`src/rtl/uart_pkg.sv`:
```
// uart_pkg: shared UART receiver/transmitter types, constants and baud divisor helper
package uart_pkg;

   typedef enum logic [2:0] {IDLE, START, DATA, PARITY, STOP} rx_state_t;

   localparam int OVERSAMPLE = 16;
   localparam int MID_SAMPLE = 7;

   // Rounded clocks-per-oversample-tick, shared by the RX and TX sides
   function automatic int calc_divisor(input int sysclk, input int baud);
      return (sysclk + baud * (OVERSAMPLE / 2)) / (OVERSAMPLE * baud);
   endfunction

endpackage

```
`src/rtl/uart_baud_tick.sv`:
```
// uart_baud_tick: 16x oversample tick generator, restartable so ticks align to a start edge
module uart_baud_tick #(
   parameter int DIVISOR = 4
) (
   input  logic SysClk,
   input  logic Reset_n,
   input  logic Clear,
   output logic Tick
);

   localparam int W = (DIVISOR < 2) ? 1 : $clog2(DIVISOR);

   logic [W-1:0] r_cnt;

   if (DIVISOR < 2) begin : g_div_check
      $error("uart_baud_tick: DIVISOR must be at least 2");
   end

   // Wrapping divider; Clear restarts it so the first tick lands DIVISOR cycles later
   always_ff @(posedge SysClk) begin
      if (!Reset_n || Clear) r_cnt <= '0;
      else                   r_cnt <= (r_cnt == W'(DIVISOR - 1)) ? '0 : r_cnt + 1'b1;
   end

   assign Tick = (r_cnt == W'(DIVISOR - 1));

endmodule

```
`src/rtl/uart_rx_deframer.sv`:
```
// uart_rx_deframer: 16x oversampled UART receiver with even parity, stop checks and valid/ready output
module uart_rx_deframer
   import uart_pkg::*;
#(
   parameter int SYSCLK_RATE = 1000000,
   parameter int BAUD_RATE   = 9600,
   parameter int DATA_BITS   = 8,
   parameter int STOP_BITS   = 2
) (
   input  logic                 SysClk,
   input  logic                 Reset_n,
   input  logic                 RxD,
   output logic [DATA_BITS-1:0] RxData,
   output logic                 RxValid,
   input  logic                 RxReady,
   output logic                 ParityErr,
   output logic                 FramingErr,
   output logic                 Overrun,
   output logic                 Busy
);

   localparam int DIVISOR = calc_divisor(SYSCLK_RATE, BAUD_RATE);

   rx_state_t            r_state;
   logic [1:0]           r_sync;
   logic                 r_rx_prev;
   logic [3:0]           r_scount;
   logic [3:0]           r_bitcnt;
   logic                 r_stopcnt;
   logic [DATA_BITS-1:0] r_shift;
   logic                 r_perr;
   logic                 r_ferr;

   logic w_rx_s;
   logic w_fall;
   logic w_tick;
   logic w_mid;
   logic w_end;
   logic w_ferr_next;
   logic w_done;

   // Two-flop synchronizer plus previous-sample register for falling-edge detection
   always_ff @(posedge SysClk) begin
      if (!Reset_n) begin
         r_sync    <= 2'b11;
         r_rx_prev <= 1'b1;
      end else begin
         r_sync    <= {r_sync[0], RxD};
         r_rx_prev <= w_rx_s;
      end
   end

   assign w_rx_s = r_sync[1];

   uart_baud_tick #(
      .DIVISOR(DIVISOR)
   ) u_tick (
      .SysClk (SysClk),
      .Reset_n(Reset_n),
      .Clear  (w_fall),
      .Tick   (w_tick)
   );

   // Sampling strobes and frame-completion condition
   always_comb begin
      w_fall      = (r_state == IDLE) && r_rx_prev && !w_rx_s;
      w_mid       = w_tick && (r_scount == 4'(MID_SAMPLE));
      w_end       = w_tick && (r_scount == 4'(OVERSAMPLE - 1));
      w_ferr_next = r_ferr | ~w_rx_s;
      w_done      = (r_state == STOP) && w_mid && (r_stopcnt == 1'(STOP_BITS - 1));
   end

   // Frame FSM with registered word delivery and overrun reporting
   always_ff @(posedge SysClk) begin
      if (!Reset_n) begin
         r_state    <= IDLE;
         r_scount   <= '0;
         r_bitcnt   <= '0;
         r_stopcnt  <= 1'b0;
         r_shift    <= '0;
         r_perr     <= 1'b0;
         r_ferr     <= 1'b0;
         RxData     <= '0;
         RxValid    <= 1'b0;
         ParityErr  <= 1'b0;
         FramingErr <= 1'b0;
         Overrun    <= 1'b0;
      end else begin
         Overrun <= 1'b0;
         if (r_state != IDLE && w_tick) r_scount <= r_scount + 4'd1;
         case (r_state)
            IDLE: begin
               if (w_fall) begin
                  r_state   <= START;
                  r_scount  <= '0;
                  r_bitcnt  <= '0;
                  r_stopcnt <= 1'b0;
                  r_ferr    <= 1'b0;
               end
            end
            START: begin
               if (w_mid && w_rx_s) r_state <= IDLE;
               else if (w_end)      r_state <= DATA;
            end
            DATA: begin
               if (w_mid) begin
                  r_shift  <= DATA_BITS'({w_rx_s, r_shift} >> 1);
                  r_bitcnt <= r_bitcnt + 4'd1;
               end
               if (w_end && r_bitcnt == 4'(DATA_BITS)) r_state <= PARITY;
            end
            PARITY: begin
               if (w_mid) r_perr <= w_rx_s ^ (^r_shift);
               if (w_end) r_state <= STOP;
            end
            STOP: begin
               if (w_mid) begin
                  r_ferr <= w_ferr_next;
                  if (w_done) r_state <= IDLE;
                  else        r_stopcnt <= r_stopcnt + 1'b1;
               end
            end
            default: r_state <= IDLE;
         endcase
         if (w_done) begin
            if (!RxValid || RxReady) begin
               RxData     <= r_shift;
               ParityErr  <= r_perr;
               FramingErr <= w_ferr_next;
               RxValid    <= 1'b1;
            end else begin
               Overrun <= 1'b1;
            end
         end else if (RxValid && RxReady) begin
            RxValid <= 1'b0;
         end
      end
   end

   assign Busy = (r_state != IDLE);

endmodule
```
`config.mk`:
```
export PLATFORM = asap7
export DESIGN_NAME = uart_rx_deframer
export DESIGN_NICKNAME = d
export VERILOG_FILES = /design/src/rtl/uart_pkg.sv /design/src/rtl/uart_baud_tick.sv /design/src/rtl/uart_rx_deframer.sv
export SDC_FILE = /design/constraint.sdc
export NUM_CORES = 1
export LEC_CHECK = 0
export BUFFER_PORTS_ARGS = -buffer_cell BUFx2_ASAP7_75t_R
export CORE_ASPECT_RATIO = 1.5
export CORE_MARGIN = 1
export CORE_UTILIZATION = 55
export CORNER = TC
export DETAILED_ROUTE_END_ITERATION = 8
export PLACE_DENSITY_LB_ADDON = 0.2
export SYNTH_ARGS = -nofsm -noshare
export SYNTH_HDL_FRONTEND = slang
export SYNTH_SLANG_ARGS = --single-unit
```
`constraint.sdc`:
```
# times in ps, capacitances in fF
create_clock -name SysClk -period 827 [get_ports SysClk]
set_clock_uncertainty 15 [all_clocks]
set_input_delay 41.35 -clock SysClk [delete_from_list [all_inputs] [get_ports SysClk]]
set_output_delay 41.35 -clock SysClk [all_outputs]
set_load 1 [all_outputs]
```
==> results.ini, run 1 <==
[run_status]
status = completed

[placed_design]
gp_congestion = 0.4932
dp_hpwl_um = 290.7
port_buffers = 16
dp.cells = 286

[floorplan]
die-height_um = 10.72
design.core.area_um2 = 48.36
die_area_um2 = 83.71
rows = 31
die_w_um = 7.811
start_util = 0.5761
boundaryPins = 17

[cts]
clock_sinks = 40
cts_buffer_depth = 2
numCtsBuffers = 5
ctsResizeCount = 0
clk-insertion-delay-late_ps = 55
clkTransAtPathRegs_ps = 35
cts_max_level = 2
tritoncts = built
clockRootBuffer = BUFx2

[yosys]
syn_area_per_cell_um2 = 0.1278
synth_top_area_share = 0.4186
syn_inst = 218
yosysMostFrequentCell = DFFHQNx1
synth_cell_types = 28
synthTopCellsByArea = DFFHQNx1, OA211x2, NAND2x1
ys.flop_type = DFFHQNx1
yosys.area.top_type = DFFHQNx1
yosys_warnings = 1
synth_common_cells = DFFHQNx1, INVx1, OA211x2
synth_area_um2 = 27.86
synthArstFlopShare = 0
synth-seq-cells = 40
ys_seq_area_frac = 0.4186
syn_nets = 222

[cells_and_area]
layout.cells.non_filler = 296
area_delta_synth_final_pct = 10.78
num-nets-final = 237
final_util = 0.6382
antennaDiodeCount = 0
drive_above_1_share = 0.3462

[routing]
dr.pass1.iters = 4
avgRoutedWirePerCell_um = 1.385
via_count = 1819
wl_um = 410
ant_nets = 0
drtIter0Drc = 64
via_per_inst = 6.145
route.detailed.drc = 0

[worst_setup_path]
worstPathArrival_ps = 386
slowest_stage = OR5x1
regToRegStartpoint = r_scount[1]
required_ps = 854
r2r-end = FramingErr
setup.worst_path.end_class = flop
max_stage_delay_ps = 108
crit_fanout = 20
path_class = flop to flop
crit_chain = OR3x1 -> OR3x2 -> OR5x1 -> NAND2x1 -> AND3x2
crit_path_start_kind = flop
rrSetupSlack_ps = 468
r2r_cells = 5

[run]
cap_violations = 0

[power]
power_density_nw_per_um2 = 3195
clkPwrFrac = 0.322
p_comb_frac = 0.082
sw_frac_of_total = 0.2484
pwr-share-seq = 0.596
p_leak_nw = 29.16
power_uw = 98.61
irDropWorstVdd_mv = 1.482
internal_power_uw = 74.09
net-switching-power_uw = 24.49

[global_routing]
grt_overflow_total = 0
grtUsageTotal = 0.06470
grt_max_degree = 42
grt_pass1_wl_um = 701
grt_pass1_vias = 1789

[sta]
fmax_mhz = 2782
maxSlewViolCount = 0
rsz0062_at_grt = false
min_period_ps = 359.5
tightest_slew_ps = 163.2
period_share = 0.4346
maxSlewHeadroom = 0.4899
hold_viol = 0
final-setup-viol-count = 0
fin_setup_tns_ps = 0

[hold_path]
holdPathStages = 3
hp-class = input port to flop
hp-start = RxD
holdPathEnd = r_sync[0]

sequential cells by signal, summed over array words and instances (netlist names), 2 cells and up:
signal,count
r_scount,4
r_sync,2
r_shift,8
r_bitcnt,4
r_state,3
RxData,8
u_tick.r_cnt,3
placed cells by master, fill, tap and decap left out, types with 4 or more instances in the layout:
cell / instances
DFFHQNx1: 40
INVx1: 36
BUFx2: 24
OA211x2: 22
NAND2x1: 20
AO21x1: 14
OA21x2: 10
XNOR2x2: 9
AND3x1: 8
AND4x1: 8
OR3x1: 7
NOR2x1: 6
AND2x2: 5
OR2x2: 4
timing repair:
| action | CTS | global route |
|---|---|---|
| hold buffers | 2 | 0 |
| setup buffers | 0 | 0 |
| endpoints found under the hold margin | 3 | 0 |
| endpoints found under the setup margin | 0 | 0 |
layout make-up:
class | count | area (µm²)
Fill cell | 271 | 17.50
Multi-Input combinational cell | 132 | 13.79
Sequential cell | 40 | 11.66
Tap cell | 62 | 1.808
Inverter | 36 | 1.575
Timing Repair Buffer | 18 | 1.312
Clock buffer | 7 | 0.6415
Clock inverter | 1 | 0.07290
power by group through the flow:
stage                     Combinational, mW  Clock [mW]  Sequential, mW
final                               0.00810      0.0318          0.0587
after global routing                0.00853      0.0340          0.0588
after CTS                           0.00811      0.0324          0.0587
after detailed placement            0.00793           0          0.0613
after global placement              0.00791           0          0.0613
after floorplan                     0.00765           0          0.0609
metrics by stage:
stage / setup slack (ps) / instance area (µm²) / hold slack, ps
detailed placement: 469.6 / 30.01 / 31.89
floorplan: 522.8 / 27.86 / 30.68
global route: 454.9 / 30.87 / 1.752
CTS: 466.9 / 30.87 / 4.129
finish: 467.5 / 30.87 / 6.581
global placement: 473.3 / 30.01 / 31.63
metal layers:
layer / vias to the layer above / wire length (µm) / global-route usage
M4: 13 / 25 / 0.02298
M7: - / 0 / 0
M1: 770 / - / -
M5: 0 / 9 / 0.02191
M6: 0 / 0 / 0
M2: 984 / 155 / 0.1224
M3: 52 / 220 / 0.1449
logic make-up after synthesis:
kind of cell	synth area share
flip-flops	0.4186
AO/OA/AOI/OAI	0.2072
XOR/XNOR	0.05181
AND/OR/NAND/NOR	0.2360
buffers and inverters	0.08634
worst max-delay path, delay by kind of cell (launching register included):
kind,cells,cell delay [ps]
flip-flops,1,74
AND/OR/NAND/NOR,5,257
how the worst max path moves through the flow:
stage,end,startpoint
2_1_floorplan,FramingErr,r_scount[1]
3_3_place_gp,FramingErr,r_scount[1]
3_5_place_dp,RxData[3],r_scount[1]
4_1_cts,RxData[3],r_scount[1]
5_1_grt,FramingErr,r_scount[1]
6_report,FramingErr,r_scount[1]
(Power assumes the default switching activity.)
==> inputs of run 2 (changes only) <==
- CORE_UTILIZATION: 55 -> 53
- clock period: 827 -> 320 ps (I/O delays scaled with it)
==> results.ini, run 2 (same netlist as run 1, synthesis figures left out) <==
[run_status]
status = completed

[cells_and_area]
final_common_cell = DFFHQNx1
fin_area_um2 = 32.19
num-nets-final = 255
antennaDiodeCount = 0
drive_above_1_share = 0.3904
reg_top3 = RxData (8), r_shift (8)
layout_common_cells = DFFHQNx1, INVx1, BUFx2
area_delta_synth_final_pct = 15.54

[run]
cap_violations = 0

[floorplan]
design.core.area_um2 = 50.86
die-height_um = 10.88
start_util = 0.5479
rows = 32
die_area_um2 = 86.17
die_w_um = 7.920
boundaryPins = 17

[routing]
dr.pass1.iters = 3
m4_wirelength_um = 26
drtIter0Drc = 50
drt-m2-wl_um = 161
via_count = 1876
route.detailed.drc = 0
wl_m3_um = 245
wl_um = 446
ant_nets = 0
avgRoutedWirePerCell_um = 1.416
via_per_inst = 5.956

[worst_setup_path]
required_ps = 348
regToRegStartpoint = u_tick.r_cnt[2]
crit_start = u_tick.r_cnt[2]
setup.worst_path.end_class = flop
r2r_cells = 6
path_class = flop to flop
rrSetupSlack_ps = 12
worstPathArrival_ps = 337
crit_fanout = 20
crit_path_start_kind = flop
r2r-end = RxData[2]
endpoint = RxData[2]

[cts]
cts_max_level = 2
cts_buffer_depth = 2
tritoncts = built
clkTransAtPathRegs_ps = 39
numCtsBuffers = 5
clock_sinks = 40
clockRootBuffer = BUFx2
ctsResizeCount = 0
clk-insertion-delay-late_ps = 55

[sta]
period_share = 0.9638
final-setup-viol-count = 0
hold_viol = 0
maxSlewViolCount = 0
fin_setup_tns_ps = 0
holdWs_ps = 5.539
rsz0062_at_grt = false
tightest_slew_ps = 104.0
fmax_mhz = 3242
min_period_ps = 308.4
maxSlewHeadroom = 0.6750

[power]
p_comb_frac = 0.103
p_leak_nw = 31.44
internal_power_uw = 179.1
sw_frac_of_total = 0.2633
irDropWorstVdd_mv = 3.704
net-switching-power_uw = 64.02
clkPwrFrac = 0.276
pwr-share-seq = 0.621
power_uw = 243.2
power_density_nw_per_um2 = 7554

[placed_design]
gp_congestion = 0.4971
dp_hpwl_um = 316.5
placed_cell_area_um2 = 31.03
port_buffers = 16

[global_routing]
grt_pass1_wl_um = 762
grt_pass1_vias = 1855
grt_max_degree = 29
grt_overflow_total = 0
grtUsageTotal = 0.06873

[hold_path]
hp-class = input port to flop

[run 2: changes by cell type in the layout (fill, tap and decap cells not counted)]
cell,change
INVx3,+1
BUFx3,+11
BUFx2,+6
BUFx10,-1
[run 2: cell type report]
class	count	area, µm²
Tap cell	64	1.866
Clock inverter	2	0.1458
Sequential cell	40	11.66
Timing Repair Buffer	36	2.785
Clock buffer	5	0.3645
Inverter	36	1.575
Multi-Input combinational cell	132	13.79
Fill cell	286	18.66
[run 2: worst min path at each step]
| stage | from | end | cells past startpoint |
|---|---|---|---|
| CTS | RxReady | RxValid | 5 |
| global placement | RxD | r_sync[0] | 2 |
| global route | RxReady | RxValid | 5 |
| floorplan | RxD | r_sync[0] | 1 |
| finish | RxReady | RxValid | 5 |
| detailed placement | RxD | r_sync[0] | 2 |
[run 2: per-stage QoR]
| stage | worst slack (ps) | cells | utilization |
|---|---|---|---|
| 2_1_floorplan | 15.77 | 218 | - |
| 3_3_place_gp | 17.30 | 299 | 0.6101 |
| 3_5_place_dp | 15.10 | 299 | 0.6101 |
| 6_report | 11.57 | 315 | 0.6330 |
| 4_1_cts | 13.46 | 315 | 0.6330 |
| 5_1_grt | 4.205 | 315 | 0.6330 |
[run 2: timing repair]
item                                    4_1_cts  5_1_grt
endpoints found under the hold margin        13        0
endpoints found under the setup margin        0        0
hold buffers                                  9        0
setup buffers                                 0        0
[run 2: power by group through the flow]
stage	clock network [mW]	logic [mW]	registers, mW
detailed placement	0	0.0233	0.158
finish	0.0670	0.0251	0.151
floorplan	0	0.0197	0.157
global placement	0	0.0233	0.158
CTS	0.0681	0.0251	0.151
global route	0.0722	0.0263	0.151
[run 2: critical path: stages, from the launching register on]
cell and delay, ps:
DFFHQNx1 66, OR2x2 36, OR3x2 46, OR5x1 47
BUFx3 37, NAND2x1 18, OA211x2 28
[run 2: routing by layer]
metal | GRT usage | vias up | part of all wire
M6 | 0 | 0 | 0
M2 | 0.1331 | 991 | 0.36
M1 | - | 805 | -
M4 | 0.02359 | 13 | 0.058
M7 | 0 | - | 0
M5 | 0.02527 | 0 | 0.029
M3 | 0.1496 | 67 | 0.55
==> inputs of run 3 (changes only) <==
- GPL_TIMING_DRIVEN: unset -> 0
==> results.ini, run 3 (same netlist as run 1, synthesis figures left out) <==
[run_status]
status = completed

[power]
sw_frac_of_total = 0.2482
net-switching-power_uw = 63.87
clkPwrFrac = 0.316
power_density_nw_per_um2 = 7926
p_leak_nw = 31.87
p_comb_frac = 0.097
pwr-share-seq = 0.586
irDropWorstVdd_mv = 3.991
internal_power_uw = 193.4

[global_routing]
grt_pass1_wl_um = 787
grt_overflow_total = 0
grt_pass1_vias = 1841
grtUsageTotal = 0.07233
grt_max_degree = 13

[hold_path]
holdPathStages = 5
hp-class = input port to flop
hp-start = RxReady

[placed_design]
placed_cell_area_um2 = 30.90
dp_hpwl_um = 345.4
gp_congestion = 0.5358
port_buffers = 16

[worst_setup_path]
worstPathArrival_ps = 343
crit_chain = OR3x1 -> OR3x2 -> OR5x1 -> BUFx3 -> NAND2x1 -> AND3x2
crit_fanout = 10
required_ps = 348
max_stage_delay_ps = 72
crit_path_start_kind = flop
regToRegStartpoint = r_scount[2]
r2r_cells = 6
path_class = flop to flop
crit_start = r_scount[2]
slowest_stage = DFFHQNx1
setup.worst_path.end_class = flop

[routing]
m4_wirelength_um = 27
via_per_inst = 6.129
avgRoutedWirePerCell_um = 1.489
wl_um = 472
via_count = 1943
ant_nets = 0
drtIter0Drc = 62
route.detailed.drc = 0
drt-m2-wl_um = 169
wl_m3_um = 259
dr.pass1.iters = 2

[cells_and_area]
final_common_cell = DFFHQNx1
layout_common_cells = DFFHQNx1, INVx1, BUFx2
num-nets-final = 256
area_delta_synth_final_pct = 16.54
drive_above_1_share = 0.3953
reg_top3 = RxData (8), r_shift (8)
fin_area_um2 = 32.47
antennaDiodeCount = 0
fillers = 290

[cts]
clockRootBuffer = BUFx2
clkTransAtPathRegs_ps = 37
numCtsBuffers = 5
cts_max_level = 2
tritoncts = built
clock_sinks = 40
clk-insertion-delay-late_ps = 54
cts_buffer_depth = 2

[sta]
holdWs_ps = 8.034
tightest_slew_ps = 66.68
maxSlewHeadroom = 0.7916
min_period_ps = 314.3
final-setup-viol-count = 0
period_share = 0.9822
fmax_mhz = 3182
hold_viol = 0
maxSlewViolCount = 0

[floorplan]
die_area_um2 = 86.17
start_util = 0.5479
die-height_um = 10.88
design.core.area_um2 = 50.86
die_w_um = 7.920
rows = 32
boundaryPins = 17

[run]
cap_violations = 0

run 3: cell count changes in the layout (fill, tap and decap cells not counted):
cell | before | now
BUFx3 | 11 | 6
BUFx2 | 30 | 36
BUFx10 | 0 | 1
BUFx6f | 0 | 1
INVx3 | 2 | 1
run 3: area by class of cell:
class / count / area, µm² / area share
Inverter: 36 / 1.575 / 0.04850
Timing Repair Buffer: 27 / 2.027 / 0.06242
Sequential cell: 40 / 11.66 / 0.3592
Clock buffer: 7 / 0.6415 / 0.01976
Multi-Input combinational cell: 132 / 13.79 / 0.4248
Tap cell: 64 / 1.866 / 0.05748
Buffer: 10 / 0.8311 / 0.02559
Clock inverter: 1 / 0.07290 / 0.002245
run 3: final timing paths:
kind	end	slack, ps
setup / recovery	FramingErr	6
hold / removal	RxValid	8
setup reg to reg	FramingErr	6
hold reg to reg	r_sync[1]	30
run 3: metrics by stage:
stage / std cells / setup WS [ps] / power (mW) / utilization / TNS, ps
2_1_floorplan: 218 / 15.77 / 0.1771 / - / 0
3_3_place_gp: 298 / 6.342 / 0.1811 / 0.6075 / 0
3_5_place_dp: 298 / 5.029 / 0.1813 / 0.6075 / 0
4_1_cts: 313 / 2.875 / 0.2581 / 0.6316 / 0
5_1_grt: 317 / -0.3707 / 0.2650 / 0.6385 / -0.3707
6_report: 317 / 5.699 / 0.2573 / 0.6385 / 0
run 3: repair_timing:
item                                   CTS  global route
endpoints found under the hold margin    5             0
gates resized for setup                  0             0
setup endpoints to repair                0             9
hold buffers                             7             0
setup buffers                            0             4
run 3: per-layer routing:
metal,global-route usage,vias up,share of wire
M7,0,-,0
M6,0,0,0
M5,0.02957,0,0.032
M4,0.02661,14,0.057
M3,0.1570,67,0.55
M2,0.1365,1054,0.36
M1,-,808,-
run 3: power groups by stage:
stage	Clock (mW)	Combinational [mW]	Sequential, mW
detailed placement	0	0.0237	0.158
global placement	0	0.0235	0.158
finish	0.0814	0.0251	0.151
CTS	0.0823	0.0250	0.151
floorplan	0	0.0197	0.157
global route	0.0878	0.0263	0.151
run 3: critical path, delay by kind of cell (launching register included):
kind	cells	cell delay, ps
buffers and inverters	1	31
DFF	1	72
and+or+nand+nor	5	184
